--- src/rtl/mem_port_arbiter.sv ---
// Single-outstanding arbiter sharing one SRAM-style port between instruction fetch and data access.
// Data has priority; a saturating starvation counter forces a fetch grant after STARVE_LIMIT data grants.
module mem_port_arbiter #(
    parameter int unsigned ADDR_W       = 32,
    parameter int unsigned DATA_W       = 32,
    parameter int unsigned STARVE_LIMIT = 4
) (
    input  logic                  clk,
    input  logic                  reset,
    input  logic                  flush,
    input  logic                  inst_req_valid,
    output logic                  inst_req_ready,
    input  logic [ADDR_W-1:0]     inst_addr,
    output logic                  inst_rsp_valid,
    output logic [DATA_W-1:0]     inst_rdata,
    input  logic                  data_req_valid,
    output logic                  data_req_ready,
    input  logic [ADDR_W-1:0]     data_addr,
    input  logic                  data_wen,
    input  logic [DATA_W/8-1:0]   data_wstrb,
    input  logic [DATA_W-1:0]     data_wdata,
    output logic                  data_rsp_valid,
    output logic [DATA_W-1:0]     data_rdata,
    output logic                  mem_req_valid,
    input  logic                  mem_req_ready,
    output logic [ADDR_W-1:0]     mem_addr,
    output logic                  mem_wen,
    output logic [DATA_W/8-1:0]   mem_wstrb,
    output logic [DATA_W-1:0]     mem_wdata,
    input  logic                  mem_rsp_valid,
    input  logic [DATA_W-1:0]     mem_rdata
);

    localparam logic [3:0] LIMIT = 4'(STARVE_LIMIT);

    typedef enum logic [1:0] {S_IDLE, S_REQ, S_WAIT} state_t;

    state_t                state_q, state_d;
    logic                  owner_q, owner_d;   // 1 = fetch owns the transaction
    logic                  drop_q, drop_d;
    logic [3:0]            starve_q, starve_d;
    logic [ADDR_W-1:0]     mem_addr_q, mem_addr_d;
    logic                  mem_wen_q, mem_wen_d;
    logic [DATA_W/8-1:0]   mem_wstrb_q, mem_wstrb_d;
    logic [DATA_W-1:0]     mem_wdata_q, mem_wdata_d;
    logic [DATA_W-1:0]     inst_rdata_q, inst_rdata_d;
    logic [DATA_W-1:0]     data_rdata_q, data_rdata_d;
    logic                  inst_rsp_q, inst_rsp_d;
    logic                  data_rsp_q, data_rsp_d;

    logic                  starve_hit;
    logic                  grant_inst;
    logic                  grant_data;

    always_ff @(posedge clk or negedge reset) begin
        if (!reset) begin
            state_q      <= S_IDLE;
            owner_q      <= 1'b0;
            drop_q       <= 1'b0;
            starve_q     <= '0;
            mem_addr_q   <= '0;
            mem_wen_q    <= 1'b0;
            mem_wstrb_q  <= '0;
            mem_wdata_q  <= '0;
            inst_rdata_q <= '0;
            data_rdata_q <= '0;
            inst_rsp_q   <= 1'b0;
            data_rsp_q   <= 1'b0;
        end else begin
            state_q      <= state_d;
            owner_q      <= owner_d;
            drop_q       <= drop_d;
            starve_q     <= starve_d;
            mem_addr_q   <= mem_addr_d;
            mem_wen_q    <= mem_wen_d;
            mem_wstrb_q  <= mem_wstrb_d;
            mem_wdata_q  <= mem_wdata_d;
            inst_rdata_q <= inst_rdata_d;
            data_rdata_q <= data_rdata_d;
            inst_rsp_q   <= inst_rsp_d;
            data_rsp_q   <= data_rsp_d;
        end
    end

    always_comb begin
        state_d      = state_q;
        owner_d      = owner_q;
        drop_d       = drop_q;
        starve_d     = starve_q;
        mem_addr_d   = mem_addr_q;
        mem_wen_d    = mem_wen_q;
        mem_wstrb_d  = mem_wstrb_q;
        mem_wdata_d  = mem_wdata_q;
        inst_rdata_d = inst_rdata_q;
        data_rdata_d = data_rdata_q;
        inst_rsp_d   = 1'b0;
        data_rsp_d   = 1'b0;

        starve_hit = (starve_q == LIMIT);
        grant_inst = (state_q == S_IDLE) && inst_req_valid && !flush && (!data_req_valid || starve_hit);
        grant_data = (state_q == S_IDLE) && data_req_valid && !grant_inst;

        case (state_q)
            S_IDLE: begin
                if (grant_inst) begin
                    state_d     = S_REQ;
                    owner_d     = 1'b1;
                    mem_addr_d  = inst_addr;
                    mem_wen_d   = 1'b0;
                    mem_wstrb_d = '0;
                    mem_wdata_d = '0;
                    starve_d    = '0;
                end else if (grant_data) begin
                    state_d     = S_REQ;
                    owner_d     = 1'b0;
                    mem_addr_d  = data_addr;
                    mem_wen_d   = data_wen;
                    mem_wstrb_d = data_wstrb;
                    mem_wdata_d = data_wdata;
                    if (!inst_req_valid) begin
                        starve_d = '0;
                    end else if (!starve_hit) begin
                        starve_d = starve_q + 4'd1;
                    end
                end
            end
            S_REQ: begin
                if (flush && owner_q) begin
                    drop_d = 1'b1;
                end
                if (mem_req_ready) begin
                    state_d = S_WAIT;
                end
            end
            S_WAIT: begin
                if (flush && owner_q) begin
                    drop_d = 1'b1;
                end
                if (mem_rsp_valid) begin
                    state_d = S_IDLE;
                    drop_d  = 1'b0;
                    // A flush arriving with the response still kills it.
                    if (owner_q) begin
                        inst_rdata_d = mem_rdata;
                        inst_rsp_d   = !(drop_q || flush);
                    end else begin
                        data_rdata_d = mem_rdata;
                        data_rsp_d   = 1'b1;
                    end
                end
            end
            default: state_d = S_IDLE;
        endcase
    end

    // Readies are gated by reset so nothing is accepted while reset is held.
    assign inst_req_ready = grant_inst && reset;
    assign data_req_ready = grant_data && reset;
    assign mem_req_valid  = (state_q == S_REQ);
    assign mem_addr       = mem_addr_q;
    assign mem_wen        = mem_wen_q;
    assign mem_wstrb      = mem_wstrb_q;
    assign mem_wdata      = mem_wdata_q;
    assign inst_rsp_valid = inst_rsp_q;
    assign inst_rdata     = inst_rdata_q;
    assign data_rsp_valid = data_rsp_q;
    assign data_rdata     = data_rdata_q;

endmodule

--- config.mk ---
export PLATFORM = ihp-sg13g2
export DESIGN_NAME = mem_port_arbiter
export DESIGN_NICKNAME = d
export VERILOG_FILES = /design/src/rtl/mem_port_arbiter.sv
export SDC_FILE = /design/constraint.sdc
export NUM_CORES = 1
export LEC_CHECK = 0
export BUFFER_PORTS_ARGS = -buffer_cell sg13g2_buf_2
export CORE_UTILIZATION = 40
export DETAILED_ROUTE_END_ITERATION = 10
export PLACE_DENSITY = 0.71
export SLEW_MARGIN = 20
export SYNTH_ARGS = -nofsm -noshare
export SYNTH_HDL_FRONTEND = slang
export SYNTH_SLANG_ARGS = --single-unit
--- constraint.sdc ---
create_clock -name clk -period 0.9 [get_ports clk]
set_input_delay 0.135 -clock clk [delete_from_list [all_inputs] [get_ports clk]]
set_output_delay 0.135 -clock clk [all_outputs]
set_load 0.02 [all_outputs]
==> summary.md, run 1 <==
| Metric | Value |
|---|---|
| Metal2 Track Usage GR | 0.269 |
| Critical path class | flop to output port |
| Initial Utilization | 0.407 |
| Number of stages on the worst setup path | 7 |
| GPL Wtd Cong | 0.571 |
| Number of global-route vias before repair | 6241 |
| Busiest grt layer | Metal2 |
| Fillers | 1159 |
| Total power | 31.5 mW |
| DRT antenna net count | 0 |
| Crit end category | output port |
| Synth Cell Area | around 11000 um^2 |
| Max-Slew Margin vs Limit | 0.906 |
| Tot GR Track Use | 0.103 |
| Part of the cycle the worst path needs | 1.44 |
| ANT cells | 0 |
| Grt ovf | 0 |
| Worst skew pair latency | between 0.3 and 0.4 ns |
| Yosys reg bits | ~140 |
| CTS buffer count | 49 |
| HPWL after DPL | 21600 um |
| # port buffers | 277 |
| Final Hold Viols | 0 |
| Crit path cell chain | nor2_2, buf_2, buf_1, nand2_2, buf_8, nor3_2, buf_2 |
| Vias/cell | ~5.6 |
| N_taps | 0 |
| Crit path max fanout | 3 |
| Crit path max-delay family | buffers and inverters |
| DR iter-0 viols | between 300 and 400 |
| Routed len/inst | 30.8 um |
| TritonCTS clock tree | done |
| Ports | 278 |
| Die ar. | 41500 um^2 |
| Number of max-cap violations | 0 |
| Clk slew on worst S/H paths | about 0.030 ns |
| Initial antenna violation count | 0 |
| Final setup fails | 143 |
| Register area share after synthesis | 0.616 |
| Die height | 204 um |
| Worst EP required | 0.76 ns |
| Reg2reg start | state_q[1] |
| Mapped Cells | ~540 |
| PnR worst setup slack | -0.397 ns |
| Least-Margin Pin Slew | 0.235 ns |
| Register area | 7010 um^2 |
| CTS max path bufs | 3 |
| CP Buf/Inv Count | 4 |
| Final Max Tran Viols | 0 |
| TritonRoute pass-1 iters | 5 |
| Clock Root Buffer | buf_8 |
| Cell depth of the worst hold path | 4 |
| F_max | 771 MHz |
| Pre-CTS WS | -0.237 ns |
| CP dominant cell by count | buf_2 |
| Syn Area/Cell | 21.3 um^2 |
| Max VDD drop | 60400 uV |
| Placed Area | 14500 um^2 |
| Distinct cells, synth | 28 |
| GR Layer Usage Metal3 | 0.152 |
| R2R depth | 9 |
| Drt drc | 0 |
| Unrepaired setup endpoints after global routing | true |
| Post-Layout Inst Area | 19100 um^2 |
| CP peak stage delay | between 0.15 and 0.2 ns |
| HP Start | data_addr[6] |
| Status | complete, but fails checks |
| DIE WIDTH | ~200 um |
| Detailed-route via count | 6098 |
| Pins over their fanout limit | 1 |
| Mapped Nets | 675 |
| Leakage power | just under 800 nW |
| First-pass GRT wire length | 47700 um |
| H-Tree Depth | 5 |
| Worst hold path class | primary input to flop |
| Core Util, Final | 0.682 |
| Final setup skew | 0.00457 ns |
| Fin nets | 1209 |
| Share of cells above drive strength 1 | 0.442 |
| Yosys warning count | 1 |
| Reg-to-Reg End | mem_addr[27] |
| # rows | 44 |
| Most frequent cells in the layout | buf_2, dfrbpq_1, dlygate4sd3_1 |
| Power Density | 1650 nW/um^2 |
| R2r setup slk | -0.23 ns |
| Violations in the final reports | max-fanout violations, negative setup slack |
| Post-Route WL | roughly 33000 um |
| Area grow syn2layout | 67.6% |
| Most common cell after layout, fill and taps aside | buf_2 |
| Startpoint types | flop |
| Critical-path top delay cell | dfrbpq_2 |
| Minimum clock period | 1.30 ns |
| Metal4 Use GR | 0.00247 |
| Area of the multi-input gates | 3830 um^2 |
| CTS Sinks | approximately 140 |
| Sum Neg Setup Slack | -24.26 ns |
| WP data arrival | 1.16 ns |
| Core ar. | 27900 um^2 |
| Hold endpoint | mem_addr[6] |
| Pin count of the biggest net entering global routing | 17 |
## metal layers
metal   share of wire  wire [um]
Metal5       0.000030          1
Metal4          0.041       1370
Metal3           0.41      13600
Metal2           0.55      18300
## repair_timing
item | CTS | global route
setup buffers | 33 | 6
hold endpoints to repair | 137 | 0
hold buffers | 104 | 0
resized for setup | 87 | 45
pin swaps | 36 | 15
setup endpoints to repair | 142 | 143
## how the worst max path moves through the flow
| stage | start | slack, ns | to |
|---|---|---|---|
| finish | state_q[1] | -0.40 | data_req_ready |
| global route | state_q[1] | -0.46 | data_req_ready |
| CTS | starve_q[2] | -0.38 | inst_req_ready |
| detailed placement | mem_rsp_valid | -0.24 | data_rdata[19] |
| global placement | mem_rsp_valid | -0.23 | data_rdata[4] |
| floorplan | starve_q[0] | -0.1 | inst_req_ready |
## synthesized netlist by cell type
cell / n / share of area
dfrbpq_1: 143 / 0.62
nand2_1: 110 / 0.070
a21oi_1: 73 / 0.058
mux2_1: 64 / 0.10
and2_1: 34 / 0.027
o21ai_1: 34 / 0.027
buf_8: 21 / 0.044
inv_1: 9 / 0.0043
buf_4: 6 / 0.0077
a21o_1: 5 / 0.0056
buf_2: 4 / 0.0032
buf_1: 3 / 0.0019
nand3b_1: 3 / 0.0033
nor2_1: 3 / 0.0019
nor2_2: 3 / 0.0029
nor3_1: 3 / 0.0024
a22oi_1: 2 / 0.0019
buf_16: 2 / 0.0080
nand3_1: 2 / 0.0016
nor2b_1: 2 / 0.0016
nor4_1: 2 / 0.0019
a21oi_2: 1 / 0.0013
a221oi_1: 1 / 0.0013
nand2_2: 1 / 0.00096
nand2b_1: 1 / 0.00080
nor2b_2: 1 / 0.0011
nor3_2: 1 / 0.0014
or2_1: 1 / 0.00080
## worst register-to-register path: stages, from the launching register on
cell and delay [ns]:
dfrbpq_2 0.18, nor2_2 0.09, buf_2 0.10, buf_1 0.06
and2_2 0.13, buf_8 0.11, buf_16 0.08, and2_1 0.08
a21oi_1 0.05, o21ai_1 0.11
## metrics by stage
stage	std cells	hold slack, ns
3_3_place_gp	890	0.282
5_1_grt	1082	0.00287
3_5_place_dp	891	0.284
6_report	1082	0.0178
2_1_floorplan	535	0.196
4_1_cts	1078	0.00372
## layout make-up
| type | count | area share |
|---|---|---|
| Inverter | 9 | 0.00257 |
| Clock buffer | 49 | 0.0789 |
| Timing Repair Buffer | 519 | 0.345 |
| Sequential cell | 143 | 0.368 |
| Multi-Input combinational cell | 347 | 0.201 |
| Clock inverter | 15 | 0.00428 |
## power breakdown
part	internal, mW	switching, mW
Clock	5.31	2.33
Combinational	5.05	4.89
Sequential	12.7	1.14
Total	23.1	8.36
## flip-flops by register name (all words and copies together), names as in the netlist
name,flops
mem_wstrb,4
starve_q,4
owner_q,1
inst_rdata,32
data_rsp_valid,1
drop_q,1
mem_addr,32
state_q,2
inst_rsp_valid,1
data_rdata,32
mem_wdata,32
mem_wen,1
## kinds of logic after synthesis
kind of cell	Yosys count	synth area share
buf+inv	45	0.0686
simple gates	167	0.118
compound gates	116	0.0954
flops	143	0.616
mux	64	0.102
No activity file was read; power rests on OpenSTA's default activity.
==> run 2, diff against run 1 <==
--- a/config.mk
+++ b/config.mk
@@ -6,6 +6,7 @@
 export NUM_CORES = 1
 export LEC_CHECK = 0
 export BUFFER_PORTS_ARGS = -buffer_cell sg13g2_buf_2
+export CORE_ASPECT_RATIO = 1.25
 export CORE_UTILIZATION = 40
 export DETAILED_ROUTE_END_ITERATION = 10
 export PLACE_DENSITY = 0.71
==> summary.md, run 2 (synthesis results as in run 1) <==
| Metric | Value |
|---|---|
| Status | complete, but fails checks |
| Violations in the final reports | max-fanout violations, negative setup slack |
| # rows | 49 |
| DRT antenna net count | 0 |
| Die ar. | slightly above 40000 um^2 |
| Worst EP required | 0.76 ns |
| Fin nets | roughly 1200 |
| TritonRoute pass-1 iters | 4 |
| CTS max path bufs | 3 |
| CTS Sinks | 143 |
| Pin count of the biggest net entering global routing | 17 |
| Drt drc | 0 |
| Initial antenna violation count | 0 |
| Power Density | ~1600 nW/um^2 |
| GPL Wtd Cong | 0.579 |
| N_taps | 0 |
| Vias/cell | 5.61 |
| Startpoint types | flop |
| Crit path max fanout | 4 |
| Clk slew on worst S/H paths | around 0.030 ns |
| DR iter-0 viols | 282 |
| Part of the cycle the worst path needs | 1.46 |
| Most common cell after layout, fill and taps aside | buf_2 |
| # port buffers | 277 |
| WP data arrival | approximately 1.2 ns |
| Initial Utilization | 0.409 |
| TritonCTS clock tree | done |
| Core Util, Final | 0.709 |
| Most frequent cells in the layout | buf_2, dfrbpq_1, dlygate4sd3_1 |
| PnR worst setup slack | -0.410 ns |
| Number of max-cap violations | 0 |
| Critical path class | flop to output port |
| Least-Margin Pin Slew | 0.259 ns |
| Final setup skew | 0.00547 ns |
| Ports | approximately 280 |
| Area grow syn2layout | 73.4% |
| CTS buffer count | 49 |
| Max VDD drop | between 15000 and 20000 uV |
| Leakage power | ~770 nW |
| Unrepaired setup endpoints after global routing | true |
| Grt ovf | 0 |
| DIE WIDTH | 186 um |
| Routed len/inst | 30.9 um |
| Max-Slew Margin vs Limit | 0.897 |
| Final Hold Viols | 0 |
| Tot GR Track Use | 0.101 |
| Worst skew pair latency | 0.36 ns |
| First-pass GRT wire length | 47600 um |
| ANT cells | 0 |
| Crit end category | output port |
| H-Tree Depth | 5 |
| Final Max Tran Viols | 0 |
| Clock Root Buffer | buf_8 |
| Post-Layout Inst Area | 19700 um^2 |
| HPWL after DPL | 21700 um |
| Pins over their fanout limit | 1 |
| Final setup fails | 142 |
| Number of global-route vias before repair | 6202 |
| Die height | 224 um |
| Worst hold path class | primary input to flop |
| Placed Area | 14900 um^2 |
| F_max | between 700 and 800 MHz |
| Core ar. | 27800 um^2 |
| Detailed-route via count | 6135 |
| Share of cells above drive strength 1 | 0.452 |
| Post-Route WL | 33800 um |
| Minimum clock period | 1.31 ns |
[run 2: changes by cell type in the layout (fill, tap and decap cells not counted), sizes merged]
| cell | delta |
|---|---|
| dlygate4sd3 | -2 |
| buf | +14 |
[run 2: repair_timing]
action,in CTS,in global routing
hold buffers,102,0
hold endpoints to repair,134,0
gates resized for setup,54,107
setup endpoints to repair,141,143
pin swaps,17,50
setup buffers,14,17
[run 2: layer usage]
metal,global-route usage,routed length [um],up-vias
Metal4,0.00365,1210,0
Metal5,0,0,-
Metal3,0.147,13600,164
Metal1,-,-,3048
Metal2,0.265,19000,2923
[run 2: final timing paths]
| check | slack [ns] | to | from | cells past startpoint |
|---|---|---|---|---|
| min reg2reg | 0.29 | mem_wdata[0] | mem_wdata[0] | 2 |
| min | 0.02 | mem_addr[19] | data_addr[19] | 4 |
| max reg2reg | -0.28 | mem_addr[4] | starve_q[2] | 10 |
| max in group asynchronous | 0.31 | starve_q[3] | reset | 5 |
| max | -0.41 | data_req_ready | starve_q[2] | 7 |
| min in group asynchronous | 0.06 | mem_addr[28] | reset | 2 |
[run 2: cell type report]
type / instances / area, um^2
fill: 1062 / 8100
timing repair buffer: 531 / 7250
sequential: 143 / 7010
multi-input combinational: 347 / 3830
clock buffer: 49 / 1500
clock inverter: 15 / 81.6
inverter: 9 / 49.0
[run 2: critical path: stages (launching register included)]
cell and delay (ns):
dfrbpq_2 0.18, nor2b_2 0.11, a21oi_2 0.07, nor3_2 0.14
buf_8 0.12, buf_16 0.07, nor3_2 0.03, buf_2 0.10
[run 2: power by group]
group          internal [mW]  total, mW  switching, mW
Clock                   5.31       7.70           2.38
Combinational           5.30       10.2           4.90
Sequential              12.7       13.8           1.11
[run 2: metrics by stage]
| stage | setup slack (ns) | hold slack (ns) | std cells | TNS, ns | total power, mW |
|---|---|---|---|---|---|
| floorplan | -0.0972 | 0.196 | 535 | -1.94 | 18.3 |
| finish | -0.410 | 0.0174 | 1094 | -24.62 | 31.7 |
| global placement | -0.133 | 0.280 | 899 | -9.97 | 22.0 |
| global route | -0.483 | 0.0119 | 1094 | -32.16 | 33.0 |
| detailed placement | -0.219 | 0.286 | 901 | -13.98 | 22.1 |
| CTS | -0.409 | 0.00266 | 1081 | -21.95 | 30.6 |
==> run 3, diff against run 2 <==
--- a/config.mk
+++ b/config.mk
@@ -7,9 +7,9 @@
 export LEC_CHECK = 0
 export BUFFER_PORTS_ARGS = -buffer_cell sg13g2_buf_2
 export CORE_ASPECT_RATIO = 1.25
-export CORE_UTILIZATION = 40
+export CORE_UTILIZATION = 45
 export DETAILED_ROUTE_END_ITERATION = 10
-export PLACE_DENSITY = 0.71
+export PLACE_DENSITY = 0.79
 export SLEW_MARGIN = 20
 export SYNTH_ARGS = -nofsm -noshare
 export SYNTH_HDL_FRONTEND = slang
==> summary.md, run 3 (synthesis results as in run 1) <==
| Metric | Value |
|---|---|
| # port buffers | 277 |
| TritonRoute pass-1 iters | 4 |
| Core Util, Final | 0.801 |
| Pins over their fanout limit | 1 |
| Clock Root Buffer | buf_8 |
| # rows | 46 |
| Post-Layout Inst Area | between 15000 and 20000 um^2 |
| Final Hold Viols | 0 |
| Worst skew pair latency | 0.36 ns |
| Tot GR Track Use | 0.124 |
| Worst hold path class | primary input to flop |
| HP Start | flush |
| Leakage power | 586 nW |
| Initial Utilization | 0.462 |
| Placed Area | 15000 um^2 |
| TritonCTS clock tree | done |
| Crit end category | output port |
| DRT antenna net count | 0 |
| CTS buffer count | 49 |
| HPWL after DPL | 22100 um |
| GPL Wtd Cong | slightly above 0.6 |
| Die ar. | 37700 um^2 |
| Wire length on Metal2 | 20700 um |
| CP startpoint | starve_q[2] |
| Routed len/inst | 37.0 um |
| N_taps | 0 |
| Max-Slew Margin vs Limit | 0.924 |
| F_max | 689 MHz |
| CTS max path bufs | 3 |
| ANT cells | 0 |
| Most common cell after layout, fill and taps aside | buf_2 |
| Post-Route WL | 40200 um |
| R2R depth | 10 |
| Initial antenna violation count | 0 |
| Vias/cell | 6.21 |
| Final Max Tran Viols | 0 |
| WL Metal3 | 15900 um |
| Part of the cycle the worst path needs | 1.61 |
| Violations in the final reports | max-fanout violations, negative setup slack |
| Drt drc | 0 |
| Unrepaired setup endpoints after global routing | true |
| Critical path class | flop to output port |
| Ports | approximately 280 |
| Clk slew on worst S/H paths | around 0.03 ns |
| Max VDD drop | 30400 uV |
| Crit path max fanout | 3 |
| Pin count of the biggest net entering global routing | 17 |
| Core ar. | approximately 25000 um^2 |
| Startpoint types | flop |
| Grt ovf | 0 |
| Number of max-cap violations | 0 |
| Number of global-route vias before repair | 6463 |
| WP data arrival | 1.32 ns |
| Detailed-route via count | 6734 |
| Area grow syn2layout | 73.3% |
| DIE WIDTH | 177 um |
| PnR worst setup slack | -0.552 ns |
| Minimum clock period | ~1.5 ns |
| First-pass GRT wire length | about 52000 um |
| Reg2reg start | starve_q[2] |
| Status | complete, but fails checks |
| Share of cells above drive strength 1 | 0.485 |
| Cell depth of the worst hold path | 3 |
| Final setup fails | approximately 140 |
| Fin nets | ~1200 |
| Worst EP required | 0.76 ns |
| Die height | 213 um |
| Final setup skew | 0.00623 ns |
| Most frequent cells in the layout | buf_2, dfrbpq_1, dlygate4sd3_1 |
| CTS Sinks | 143 |
| Metal4 WL | 3460 um |
| Sum Neg Setup Slack | -34.40 ns |
| Least-Margin Pin Slew | 0.191 ns |
| H-Tree Depth | 5 |
| DR iter-0 viols | 431 |
| Power Density | 1670 nW/um^2 |
==> run 3: changes by cell type in the layout (fill, tap and decap cells not counted), sizes merged <==
cell,before,now
buf,478,468
dlygate4sd3,102,103
==> run 3: stage by stage <==
step	setup WS (ns)	hold WS (ns)	std cells	power, mW
after detailed placement	-0.324	0.272	898	22.2
after global routing	-0.644	0.00905	1085	33.9
after global placement	-0.0986	0.273	897	22.0
after floorplan	-0.0972	0.196	535	18.3
final	-0.552	0.0258	1085	32.9
after CTS	-0.482	0.00250	1082	31.0
==> run 3: final timing paths <==
kind / endpoint / slack [ns]
worst max-delay path: inst_req_ready / -0.55
worst min-delay path: inst_rsp_valid / 0.03
worst max register to register: mem_addr[30] / -0.49
worst min register to register: inst_rsp_valid / 0.28
max in group asynchronous: mem_wdata[27] / 0.51
min in group asynchronous: inst_rdata[16] / 0.13
==> run 3: report_power, final <==
group | switching (mW) | internal [mW]
clock network | 2.42 | 5.32
registers | 1.23 | 12.7
logic | 5.56 | 5.59
==> run 3: routing by layer <==
layer | track usage | share of wire
Metal3 | 0.178 | 0.40
Metal4 | 0.00833 | 0.086
Metal5 | 0 | 0.0012
Metal2 | 0.327 | 0.52
==> run 3: critical path: stages (launching register included) <==
cell      delay [ns]
dfrbpq_2        0.18
nor2b_2         0.14
a21oi_2         0.10
nor3_2          0.11
buf_8           0.11
buf_16          0.06
buf_16          0.06
and2_2          0.11
buf_8           0.08
==> run 3: repair_timing <==
| action | CTS | global route |
|---|---|---|
| resized for setup | 56 | 118 |
| hold buffers | 103 | 0 |
| endpoints found under the setup margin | 139 | 142 |
| pin swaps | 9 | 53 |
| endpoints found under the hold margin | 134 | 0 |
| setup buffers | 19 | 8 |
==> run 3: layout make-up <==
cell class                 count  area (um^2)
multi-input combinational    347         4000
clock inverter                15         81.6
timing repair buffer         522         7060
clock buffer                  49         1500
inverter                       9         49.0
sequential                   143         7010
fill                         721         4910
